==> src/rtl/ebn_pkg.sv <==
// Shared helpers for the ebn elastic buffer: pointer/count widths, wrap-aware
// pointer increment and the push/pop transfer encoding.
package ebn_pkg;

  // Width needed to hold an occupancy value in the range 0..depth.
  function automatic int unsigned cnt_width(input int unsigned depth);
    return $clog2(depth + 32'd1);
  endfunction

  // Pointer width; floor of one bit keeps degenerate depths well-formed.
  function automatic int unsigned ptr_width(input int unsigned depth);
    return (depth < 32'd2) ? 32'd1 : $clog2(depth);
  endfunction

  // Advance a circular pointer, wrapping explicitly at depth-1.
  function automatic int unsigned ptr_inc(input int unsigned ptr, input int unsigned depth);
    return (ptr >= depth - 32'd1) ? 32'd0 : ptr + 32'd1;
  endfunction

  typedef enum logic [1:0] {
    XFER_IDLE = 2'b00,
    XFER_POP  = 2'b01,
    XFER_PUSH = 2'b10,
    XFER_BOTH = 2'b11
  } xfer_e;

endpackage

==> src/rtl/ebn_mem.sv <==
// DEPTH x DWIDTH storage array: one synchronous write port, one asynchronous
// read port. Contents are intentionally not reset.
module ebn_mem #(
  parameter int unsigned DWIDTH = 32,
  parameter int unsigned DEPTH  = 4,
  parameter int unsigned AWIDTH = 2
) (
  input  logic              clk,
  input  logic              wr_en_i,
  input  logic [AWIDTH-1:0] wr_addr_i,
  input  logic [DWIDTH-1:0] wr_data_i,
  input  logic [AWIDTH-1:0] rd_addr_i,
  output logic [DWIDTH-1:0] rd_data_o
);

  logic [DWIDTH-1:0] mem_q [DEPTH];

  always_ff @(posedge clk) begin
    if (wr_en_i) begin
      mem_q[wr_addr_i] <= wr_data_i;
    end
  end

  assign rd_data_o = mem_q[rd_addr_i];

endmodule

==> src/rtl/ebn.sv <==
// N-deep elastic buffer with registered full flag (t_ready) and registered
// valid; port occ exists only when EBN_OCC_EN is defined.
module ebn
  import ebn_pkg::*;
#(
  parameter int unsigned DWIDTH = 32,
  parameter int unsigned DEPTH  = 4
) (
  input  logic              clk,
  input  logic              rstf,
  input  logic [DWIDTH-1:0] t_data,
  input  logic              t_valid,
  output logic              t_ready,
  output logic [DWIDTH-1:0] i_data,
  output logic              i_valid,
  input  logic              i_ready
`ifdef EBN_OCC_EN
  ,
  output logic [cnt_width(DEPTH)-1:0] occ
`endif
);

  localparam int unsigned CNT_W = cnt_width(DEPTH);
  localparam int unsigned PTR_W = ptr_width(DEPTH);

  logic [PTR_W-1:0]  wr_ptr_q, wr_ptr_d;
  logic [PTR_W-1:0]  rd_ptr_q, rd_ptr_d;
  logic [CNT_W-1:0]  count_q, count_d;
  logic              t_ready_q, t_ready_d;
  logic              i_valid_q, i_valid_d;
  logic              push_c, pop_c;
  xfer_e             xfer_c;
  logic [DWIDTH-1:0] rd_data_c;

  assign push_c = t_valid & t_ready_q;
  assign pop_c  = i_valid_q & i_ready;
  assign xfer_c = xfer_e'({push_c, pop_c});

  ebn_mem #(
    .DWIDTH (DWIDTH),
    .DEPTH  (DEPTH),
    .AWIDTH (PTR_W)
  ) u_mem (
    .clk       (clk),
    .wr_en_i   (push_c),
    .wr_addr_i (wr_ptr_q),
    .wr_data_i (t_data),
    .rd_addr_i (rd_ptr_q),
    .rd_data_o (rd_data_c)
  );

  // Next-state: pointers, occupancy and the two registered handshake flags.
  always_comb begin
    wr_ptr_d  = wr_ptr_q;
    rd_ptr_d  = rd_ptr_q;
    count_d   = count_q;
    t_ready_d = 1'b0;
    i_valid_d = 1'b0;

    if (push_c) begin
      wr_ptr_d = PTR_W'(ptr_inc(32'(wr_ptr_q), DEPTH));
    end
    if (pop_c) begin
      rd_ptr_d = PTR_W'(ptr_inc(32'(rd_ptr_q), DEPTH));
    end

    case (xfer_c)
      XFER_PUSH: count_d = count_q + CNT_W'(1);
      XFER_POP:  count_d = count_q - CNT_W'(1);
      default:   count_d = count_q;
    endcase

    // Flags look at the post-update count so they are valid the next cycle.
    t_ready_d = (count_d < CNT_W'(DEPTH));
    i_valid_d = (count_d != '0);
  end

  always_ff @(posedge clk or negedge rstf) begin
    if (!rstf) begin
      wr_ptr_q  <= '0;
      rd_ptr_q  <= '0;
      count_q   <= '0;
      t_ready_q <= 1'b0;
      i_valid_q <= 1'b0;
    end else begin
      wr_ptr_q  <= wr_ptr_d;
      rd_ptr_q  <= rd_ptr_d;
      count_q   <= count_d;
      t_ready_q <= t_ready_d;
      i_valid_q <= i_valid_d;
    end
  end

  assign t_ready = t_ready_q;
  assign i_valid = i_valid_q;
  // Gate the head word so an empty buffer never exposes stale storage.
  assign i_data  = i_valid_q ? rd_data_c : '0;

`ifdef EBN_OCC_EN
  assign occ = count_q;
`endif

`ifndef SYNTHESIS
  a_count_range : assert property (@(posedge clk) disable iff (!rstf)
    count_q <= CNT_W'(DEPTH));
  a_wr_ptr_range : assert property (@(posedge clk) disable iff (!rstf)
    32'(wr_ptr_q) < DEPTH);
  a_rd_ptr_range : assert property (@(posedge clk) disable iff (!rstf)
    32'(rd_ptr_q) < DEPTH);
  a_valid_tracks_count : assert property (@(posedge clk) disable iff (!rstf)
    i_valid_q == (count_q != '0));
`endif

endmodule

==> config.mk <==
export PLATFORM = ihp-sg13g2
export DESIGN_NAME = ebn
export DESIGN_NICKNAME = d
export VERILOG_FILES = /design/src/rtl/ebn_pkg.sv /design/src/rtl/ebn_mem.sv /design/src/rtl/ebn.sv
export SDC_FILE = /design/constraint.sdc
export NUM_CORES = 1
export LEC_CHECK = 0
export BUFFER_PORTS_ARGS = -buffer_cell sg13g2_buf_1
export CAP_MARGIN = 20
export CORE_MARGIN = 20
export CORE_UTILIZATION = 30
export DETAILED_ROUTE_END_ITERATION = 7
export SLEW_MARGIN = 20
export SYNTH_ARGS = -nofsm -noshare
export SYNTH_HDL_FRONTEND = slang
export SYNTH_SLANG_ARGS = --single-unit
==> constraint.sdc <==
create_clock -name clk -period 3.5 [get_ports clk]
set_clock_uncertainty 0.2 [all_clocks]
set_input_delay 0.175 -clock clk [delete_from_list [all_inputs] [get_ports clk]]
set_output_delay 0.175 -clock clk [all_outputs]
set_load 0.01 [all_outputs]
**Word-level counts from Yosys, hierarchy flattened**

Memory sizes are Yosys's and may differ from the RTL's.
Cells that the tools add are included.
W data, S select, Z words.

- Bits in registers: 9
- RAM bits: 128
- Input bits: 36
- Memories kept: 1

- $add $sub $neg: 4
- Order comparisons: 3
- Equal/unequal tests: 2
- Mux-type cells: 6
- Bitwise logic cells: 2
- Reductions and logical operators: 1

Memories:

| name | words | bits a word | read ports | clocked after Yosys merged registers in | wr ports | line | source |
|---|---|---|---|---|---|---|---|
| u_mem.mem_q | 4 | 32 | 1 | 0 | 1 | ebn_mem.sv:16 | `logic [DWIDTH-1:0] mem_q [DEPTH];` |

Operators by type and width:

| kind | count |
|---|---|
| $mux W32 | 1 |
| $pmux W3 S2 | 1 |
| $add A2 B1 Y2 const B | 2 |
| $ge A2 B2 Y1 const B | 2 |
| $mux W2 | 2 |
| $add A3 B1 Y3 const B | 1 |
| $lt A3 B3 Y1 const B | 1 |
| $reduce_bool A3 Y1 | 1 |
| $sub A3 B1 Y3 const B | 1 |
| $and A1 B1 Y1 | 2 |
| $eq A2 B1 Y1 const B | 1 |
| $eq A2 B2 Y1 const B | 1 |
| $mux W1 | 2 |

**Depth between registers and ports, before layout**

Gate-level depths: netlist of the first run.

- Depth in word-level cells: 4
- Depth in mapped cells: 6
- Depth with buffers taken out: 4

**Cells and area by module**

From an unflattened synthesis of the first run, not the netlist that was laid out.

- Cell total of the unflattened synthesis: 389
- Area total of the unflattened synthesis: 11245.6 sq um

Modules (own cells, without submodules):

| module | times used | cells each | area an instance (sq um) | sequential area each (sq um) |
|---|---|---|---|---|
| ebn_mem | 1 | 317 | 10196.9 | 6270.6 |
| ebn | 1 | 72 | 1048.7 | 440.9 |

**Worst setup path after synthesis of the first run**

No wires, ideal clock.

- Path type: register to register
- Start point: register t_ready_q (netlist: t_ready)
- End point: memory u_mem.mem_q[1][0]
- Data arrival time: 0.894 ns
- Required time: 3.178 ns
- Slack: 2.284 ns
- Stages on the path, launching flop included: 7
- Buffers on the path: 2
- Clock period less this slack: 1.216 ns
- Cells stage by stage: dfrbpq_1 -> and2_2 -> buf_8 -> nand2_2 -> nor2_2 -> buf_8 -> mux2_1

- Longest elaborated chain between the ends: 3

RTL lines:

| element | line | source |
|---|---|---|
| start: declaration | ebn.sv:29 | `logic t_ready_q, t_ready_d;` |
| start signal: assignment | ebn.sv:89 | `t_ready_q <= t_ready_d;` |
| $and A1 B1 Y1 | ebn.sv:35 | `assign push_c = t_valid & t_ready_q;` |
| $mux W1 | ebn_mem.sv:19 | `if (wr_en_i) begin` |
| $mux W1 (not written as such) | ebn_mem.sv:20 | `mem_q[wr_addr_i] <= wr_data_i;` |
| end: declaration | ebn_mem.sv:16 |  |

No other way between the ends.

**Worst setup path after layout of the first run**

- Start point: register rd_ptr_q[0]
- End point: output port i_data[24]

- Longest elaborated chain between the ends: 2

RTL lines:

| element | line | source |
|---|---|---|
| start: declaration | ebn.sv:27 | `logic [PTR_W-1:0] rd_ptr_q, rd_ptr_d;` |
| start signal: assignment | ebn.sv:87 | `rd_ptr_q <= rd_ptr_d;` |
| $mem_v2 Z4 W32 | -- |  |
| $mux W32 | ebn.sv:97 | `assign i_data = i_valid_q ? rd_data_c : '0;` |
| end: declaration | ebn.sv:14 | `output logic [DWIDTH-1:0] i_data,` |

No other way between the ends.

==> impl_results.rst, run 1 <==
.. list-table::
   :header-rows: 1

   * - Metric
     - Value
   * - Number of distinct standard cells referenced by the synthesized netlist
     - 27
   * - Initial core utilization
     - 31.1%
   * - Mean area per synthesized cell
     - 29.1 µm²
   * - Post-CTS Repair Setup Buffers
     - 0
   * - Violations in the final reports
     - fanout limit
   * - Top cell type by total area after synthesis
     - sg13g2_dfrbpq_1
   * - Clock latency on the worst-skew pair
     - 0.37 ns
   * - Commonest non-fill, non-tap cell in the layout
     - sg13g2_dfrbpq_1
   * - Top delay family on crit path
     - buffers and inverters
   * - Ant. Diodes
     - 0
   * - Maximum number of pins on one net before global-route repair
     - 17
   * - Area growth from synthesis to layout
     - 28.6%
   * - Remaining max-slew budget at the tightest pin
     - approximately 77%
   * - Cell types with the largest area share after synthesis
     - sg13g2_dfrbpq_1 59%, sg13g2_mux2_1 20%, sg13g2_mux4_1 11%
   * - Avg Vias per Cell
     - 5.40
   * - Cell area after synthesis
     - 0.0114 mm²
   * - Register bit count reported by yosys
     - 137
   * - Critical R2R Capture
     - u_mem.mem_q[3][28]
   * - Critical setup path kind
     - reg2out
   * - Post-layout instance count excluding filler cells
     - 680
   * - Startpoint types
     - register
   * - DP Wirelength
     - 14,900 µm
   * - Instance count of the mapped netlist
     - 392
   * - Clock Sink Count
     - 137
   * - Buffers & Inverters on Critical Path
     - 3
   * - Most used cell along the critical path
     - sg13g2_buf_1
   * - Fraction of post-synthesis cell area in the top cell type by area
     - ~59%
   * - Total number of vias
     - 3,669
   * - Wirelength, routed
     - 20,500 µm
   * - Power density over the cells
     - around 500 mW/mm²
   * - Remaining global-route overflow
     - 0
   * - Source of the worst hold timing path
     - u_mem.mem_q[0][23]
   * - Crit path DAT
     - 1.93 ns
   * - DRC violations left
     - 0
   * - Hold path endpoint
     - u_mem.mem_q[0][23]
   * - Final hold violation count
     - 0
   * - Shortest clock period the worst path allows after layout
     - roughly 2.3 ns
   * - Highest attainable clock frequency
     - approximately 0.43 GHz
   * - Yosys warning total
     - 1
   * - Dpl cells
     - 587
   * - Post-Route Setup TNS
     - 0 ns
   * - Leakage component of the power
     - 1490 nW
   * - I/O Pins
     - 70
   * - Clock buffer count from CTS
     - 49
   * - Worst-path cell with the longest stage delay
     - sg13g2_dfrbpq_1
   * - TritonCTS clock tree
     - built
   * - Detailed Route Iter0 Violations
     - 131
   * - First-pass GRT wire length
     - 31,100 µm
   * - Number of nets in the layout
     - 709
   * - Type of the most critical hold path
     - reg2reg
   * - Antenna Violating Nets Remaining
     - 0
   * - Register clock-pin slew on the reported worst setup and hold paths
     - 0.02 ns
   * - Floorplan Core Area
     - 0.0367 mm²
   * - Chain of cells forming the critical path
     - buf_2, buf_1, mux4_1, and2_1, buf_1
   * - Total design power
     - about 0.0074 W
   * - Number of port buffers
     - 69
   * - Final period utilization
     - 65.8%
   * - Worst Reg2Reg Path Length in Cells
     - 5
   * - Top library cells by usage in the layout, fill and taps aside
     - 137 x sg13g2_dfrbpq_1, 128 x sg13g2_tiehi, 126 x sg13g2_mux2_1
   * - Aggregate global-route resource usage
     - 5.05%
   * - Worst flop-to-flop path startpoint
     - t_ready
   * - Sequential cell area fraction in the yosys report
     - 58.8%
   * - Antenna violations before repair
     - 0
   * - Max-fanout violation count
     - 1
   * - Number of max-slew violations in the final report
     - 0
   * - Max VDD drop
     - 3620 µV
   * - Row cnt
     - 50
   * - Routed length per instance
     - 30.1 µm
   * - Slack of the worst reg-to-reg path
     - 1.63 ns
   * - CP max stage delay
     - about 0.4 ns
   * - Die outline width
     - around 240 µm
   * - Worst endpoint required time
     - 3.12 ns
   * - Max-cap check violation count
     - 0
   * - GPL Wtd Cong
     - 0.501
   * - Area of the die
     - 0.0552 mm²
   * - Transition time at the pin with the least slew margin
     - 0.571 ns
   * - CTS H-tree lvls
     - 5
   * - Run status
     - finished, violations left
   * - Maximum number of buffers from clock root to sink
     - 3
   * - Tapcell Cnt
     - 0
   * - Detailed-router iteration count before antenna repair
     - 4
   * - Hold depth
     - 1
   * - Root Buffer Master
     - sg13g2_buf_8
   * - Number of global-route vias before repair
     - 4,264
   * - Number of setup violations in the final report
     - 0
   * - Share of cells above drive strength 1
     - ~8.5%
   * - Largest fanout of any net on the critical path
     - 8
   * - Vertical die dimension
     - 235 µm
   * - Setup repair after global routing missed its margin
     - no
   * - Capturing element type of the critical path
     - output port
-- cells by family after synthesis --
group,Yosys count,share of synthesized area (%)
buf+inv,32,4.44
compound gates,3,0.302
flops,137,58.8
xor+xnor,9,1.15
other cells,1,0.0636
mux,160,31.1
simple gates,50,4.15
-- power by group --
| part | internal [W] | total [W] | switching, W |
|---|---|---|---|
| Clock | 0.00136 | 0.00193 | 0.000570 |
| Combinational | 0.00123 | 0.00199 | 0.000762 |
| Sequential | 0.00321 | 0.00353 | 0.000320 |
-- final cells by class --
cell class	instances	area [µm²]
fillers	2162	22100
inverters	1	5.44
clock inverters	9	49.0
tie cells	128	929
flip-flops and latches	137	6710
clock buffers	49	1500
multi-input cells	222	4180
repair buffers	134	1290
-- per-layer routing --
metal / wire, µm / GRT usage, % / vias to the layer above
Metal1: - / - / 2013
Metal2: 11800 / 12.8 / 1650
Metal3: 8690 / 7.89 / 6
Metal4: 16 / 0 / 0
Metal5: 0 / 0 / -
-- worst max path at each step --
| stage | start | depth (start not counted) | endpoint | slack (ns) |
|---|---|---|---|---|
| finish | rd_ptr_q[0] | 5 | i_data[24] | 1.20 |
| global route | rd_ptr_q[0] | 5 | i_data[24] | 1.09 |
| CTS | rd_ptr_q[0] | 5 | i_data[24] | 1.16 |
| detailed placement | t_valid | 6 | u_mem.mem_q[3][28] | 1.56 |
| global placement | rd_ptr_q[0] | 5 | i_data[8] | 1.60 |
| floorplan | t_ready | 6 | u_mem.mem_q[1][0] | 2.28 |
-- flip-flops by register name, summed over array words and instances (netlist names) --
signal,flops
wr_ptr_q,2
count_q,3
u_mem.mem_q,128
t_ready,1
rd_ptr_q,2
i_valid,1
-- metrics by stage --
| step | setup slack, ns | utilization [%] | cell area [µm²] | hold WS [ns] |
|---|---|---|---|---|
| after global placement | 1.60 | 34.2 | 12600 | 0.108 |
| after CTS | 1.16 | 39.9 | 14700 | 0.117 |
| final | 1.20 | 39.9 | 14700 | 0.114 |
| after floorplan | 2.28 | - | 12300 | 0.0720 |
| after detailed placement | 1.56 | 34.2 | 12600 | 0.109 |
| after global routing | 1.09 | 39.9 | 14700 | 0.126 |
-- cell usage after synthesis, drive strengths merged --
library cell  count
xor2              1
nor2              3
nand3             1
nand2b            1
nand2             4
nand4             1
mux4             32
and2             35
tiehi             1
xnor2             8
buf              31
inv               1
a21o              1
nor3              3
dfrbpq          137
nor4              2
a22oi             2
mux2            128
-- what timing repair did --
action / CTS / global route
hold endpoints to repair: 136 / 0
setup endpoints to repair: 0 / 0
hold buffers: 35 / 0
gates resized for setup: 0 / 0
(Power assumes the default switching activity.)
==> run 2: changes to the inputs <==
clock period = 2.1 ns   (was 3.5 ns; I/O delays follow)
==> run 2 against run 1 <==
Compared with the run above:
- the flow still finishes with violations (fanout limit)
- first-iteration DRC count unchanged
- cell count increased by 0.59%
- clock power increased by 66%
- non-clock buffer count increased by 4
==> impl_results.rst, run 2 (same netlist as run 1, synthesis figures left out) <==
.. list-table::
   :header-rows: 1

   * - Metric
     - Value
   * - Run status
     - finished, violations left
   * - Violations in the final reports
     - fanout limit
   * - Detailed Route Iter0 Violations
     - around 130
   * - Largest register by flop count
     - u_mem.mem_q
   * - Largest registers
     - u_mem.mem_q x128, count_q x3
   * - CP max stage delay
     - 0.29 ns
   * - Type of the most critical hold path
     - in2async
   * - Area of the die
     - 0.0552 mm²
   * - Ant. Diodes
     - 0
   * - Top library cells by usage in the layout, fill and taps aside
     - 137 x sg13g2_dfrbpq_1, 128 x sg13g2_tiehi, 126 x sg13g2_mux2_1
   * - Worst Reg2Reg Path Length in Cells
     - 4
   * - Fraction of power consumed by combinational cells
     - 27.0%
   * - Max-cap check violation count
     - 0
   * - Worst endpoint required time
     - ~1.8 ns
   * - DP Wirelength
     - around 15,000 µm
   * - Transition time at the pin with the least slew margin
     - 0.562 ns
   * - CTS H-tree lvls
     - 5
   * - First-pass GRT wire length
     - approximately 31,000 µm
   * - Leakage component of the power
     - 1490 nW
   * - Final hold violation count
     - 0
   * - Number of nets in the layout
     - 713
   * - Detailed-router iteration count before antenna repair
     - 4
   * - GPL Wtd Cong
     - 0.496
   * - Startpoint types
     - register
   * - Post-Route Setup TNS
     - 0 ns
   * - Clock buffer count from CTS
     - about 50
   * - Total design power
     - roughly 0.012 W
   * - Power density over the cells
     - 843 mW/mm²
   * - Row cnt
     - 50
   * - Setup repair after global routing missed its margin
     - no
   * - Vertical die dimension
     - around 240 µm
   * - Internal power component
     - 0.00966 W
   * - TritonCTS clock tree
     - built
   * - Maximum number of pins on one net before global-route repair
     - 17
   * - Avg Vias per Cell
     - 5.40
   * - Clock latency on the worst-skew pair
     - 0.37 ns
   * - Root Buffer Master
     - sg13g2_buf_8
   * - Worst flop-to-flop path startpoint
     - t_ready
   * - Antenna Violating Nets Remaining
     - 0
   * - Max-fanout violation count
     - 1
   * - Final period utilization
     - 89.3%
   * - Initial core utilization
     - 31.1%
   * - Floorplan Core Area
     - 0.0367 mm²
   * - Number of global-route vias before repair
     - approximately 4,200
   * - Number of max-slew violations in the final report
     - 0
   * - Register clock-pin slew on the reported worst setup and hold paths
     - about 0.030 ns
   * - Shortest clock period the worst path allows after layout
     - 1.87 ns
   * - Highest attainable clock frequency
     - around 0.53 GHz
   * - Remaining global-route overflow
     - 0
   * - Share of total power in sequential cells
     - a little under half
   * - DRC violations left
     - 0
   * - Die outline width
     - roughly 240 µm
   * - Commonest non-fill, non-tap cell in the layout
     - sg13g2_dfrbpq_1
   * - Aggregate global-route resource usage
     - 5.04%
   * - Area growth from synthesis to layout
     - 29.0%
   * - Chain of cells forming the critical path
     - buf_1, buf_2, mux4_1, and2_1, buf_1
   * - Post-CTS Repair Setup Buffers
     - 0
   * - Worst-path cell with the longest stage delay
     - sg13g2_dfrbpq_1
   * - Routed length per instance
     - between 20 and 30 µm
   * - Number of flip-flops under the largest register name
     - 128
   * - Capturing element type of the critical path
     - output port
   * - Critical setup path kind
     - reg2out
   * - Number of port buffers
     - between 60 and 70
   * - Net Sw Frac
     - about 22%
   * - Slack of the worst reg-to-reg path
     - 0.47 ns
   * - Critical R2R Capture
     - u_mem.mem_q[3][11]
   * - Most used cell along the critical path
     - sg13g2_buf_1
   * - Total number of vias
     - 3,692
   * - Remaining max-slew budget at the tightest pin
     - 77.6%
   * - Maximum number of buffers from clock root to sink
     - 3
   * - Wirelength, routed
     - a little over 20,000 µm
   * - Number of setup violations in the final report
     - 0
   * - Max VDD drop
     - 5200 µV
   * - Crit path DAT
     - approximately 1.6 ns
   * - Switching component of the power
     - 0.00275 W
   * - I/O Pins
     - 70
   * - Tapcell Cnt
     - 0
   * - Largest fanout of any net on the critical path
     - 8
   * - Clock Sink Count
     - 137
   * - Share of cells above drive strength 1
     - 9.21%
   * - Antenna violations before repair
     - 0
   * - Portion of total power attributed to the clock network
     - about 26%
[run 2: worst max-delay path, delay by kind of cell (launching register included)]
kind	cells	cell delay, ns
buf+inv	3	0.53
flops	1	0.29
mux	1	0.28
simple gates	1	0.08
[run 2: routing by layer]
layer	wire length (µm)	track usage [%]	vias up
Metal1	-	-	2022
Metal2	11300	12.4	1661
Metal3	9040	8.19	9
Metal4	35	0	0
Metal5	0	0	-
[run 2: worst max-delay path by stage]
stage / start / end / slack, ns
floorplan: t_ready / u_mem.mem_q[1][0] / 0.88
global placement: t_ready / u_mem.mem_q[3][6] / 0.46
detailed placement: t_ready / u_mem.mem_q[3][11] / 0.45
CTS: rd_ptr_q[0] / i_data[5] / 0.20
global route: rd_ptr_q[0] / i_data[5] / 0.09
finish: rd_ptr_q[0] / i_data[5] / 0.23
[run 2: power groups by stage]
stage	Clock (W)	Combinational, W	Sequential, W
after CTS	0.00326	0.00344	0.00586
final	0.00321	0.00334	0.00585
after global placement	0	0.00333	0.00582
after floorplan	0	0.00271	0.00564
after global routing	0.00339	0.00367	0.00596
after detailed placement	0	0.00337	0.00589
[run 2: timing repair]
item,4_1_cts,5_1_grt
resized for setup,0,0
hold endpoints to repair,146,0
hold buffers,35,0
[run 2: cell type report]
type	count	area, µm²
Multi-Input combinational cell	222	4180
Inverter	1	5.44
Sequential cell	137	6710
Clock buffer	49	1500
Tie cell	128	929
Fill cell	2162	22000
Clock inverter	9	49.0
Timing Repair Buffer	138	1330
[run 2: per-stage QoR]
stage	setup slack (ns)	instances	hold slack (ns)	cell area (µm²)	util, %
6_report	0.225	684	0.0755	14700	40.0
5_1_grt	0.0869	684	0.0732	14700	40.0
4_1_cts	0.205	684	0.0626	14700	40.0
3_5_place_dp	0.455	591	0.0902	12600	34.3
3_3_place_gp	0.463	591	0.0850	12600	34.3
2_1_floorplan	0.884	519	0.00201	12300	-
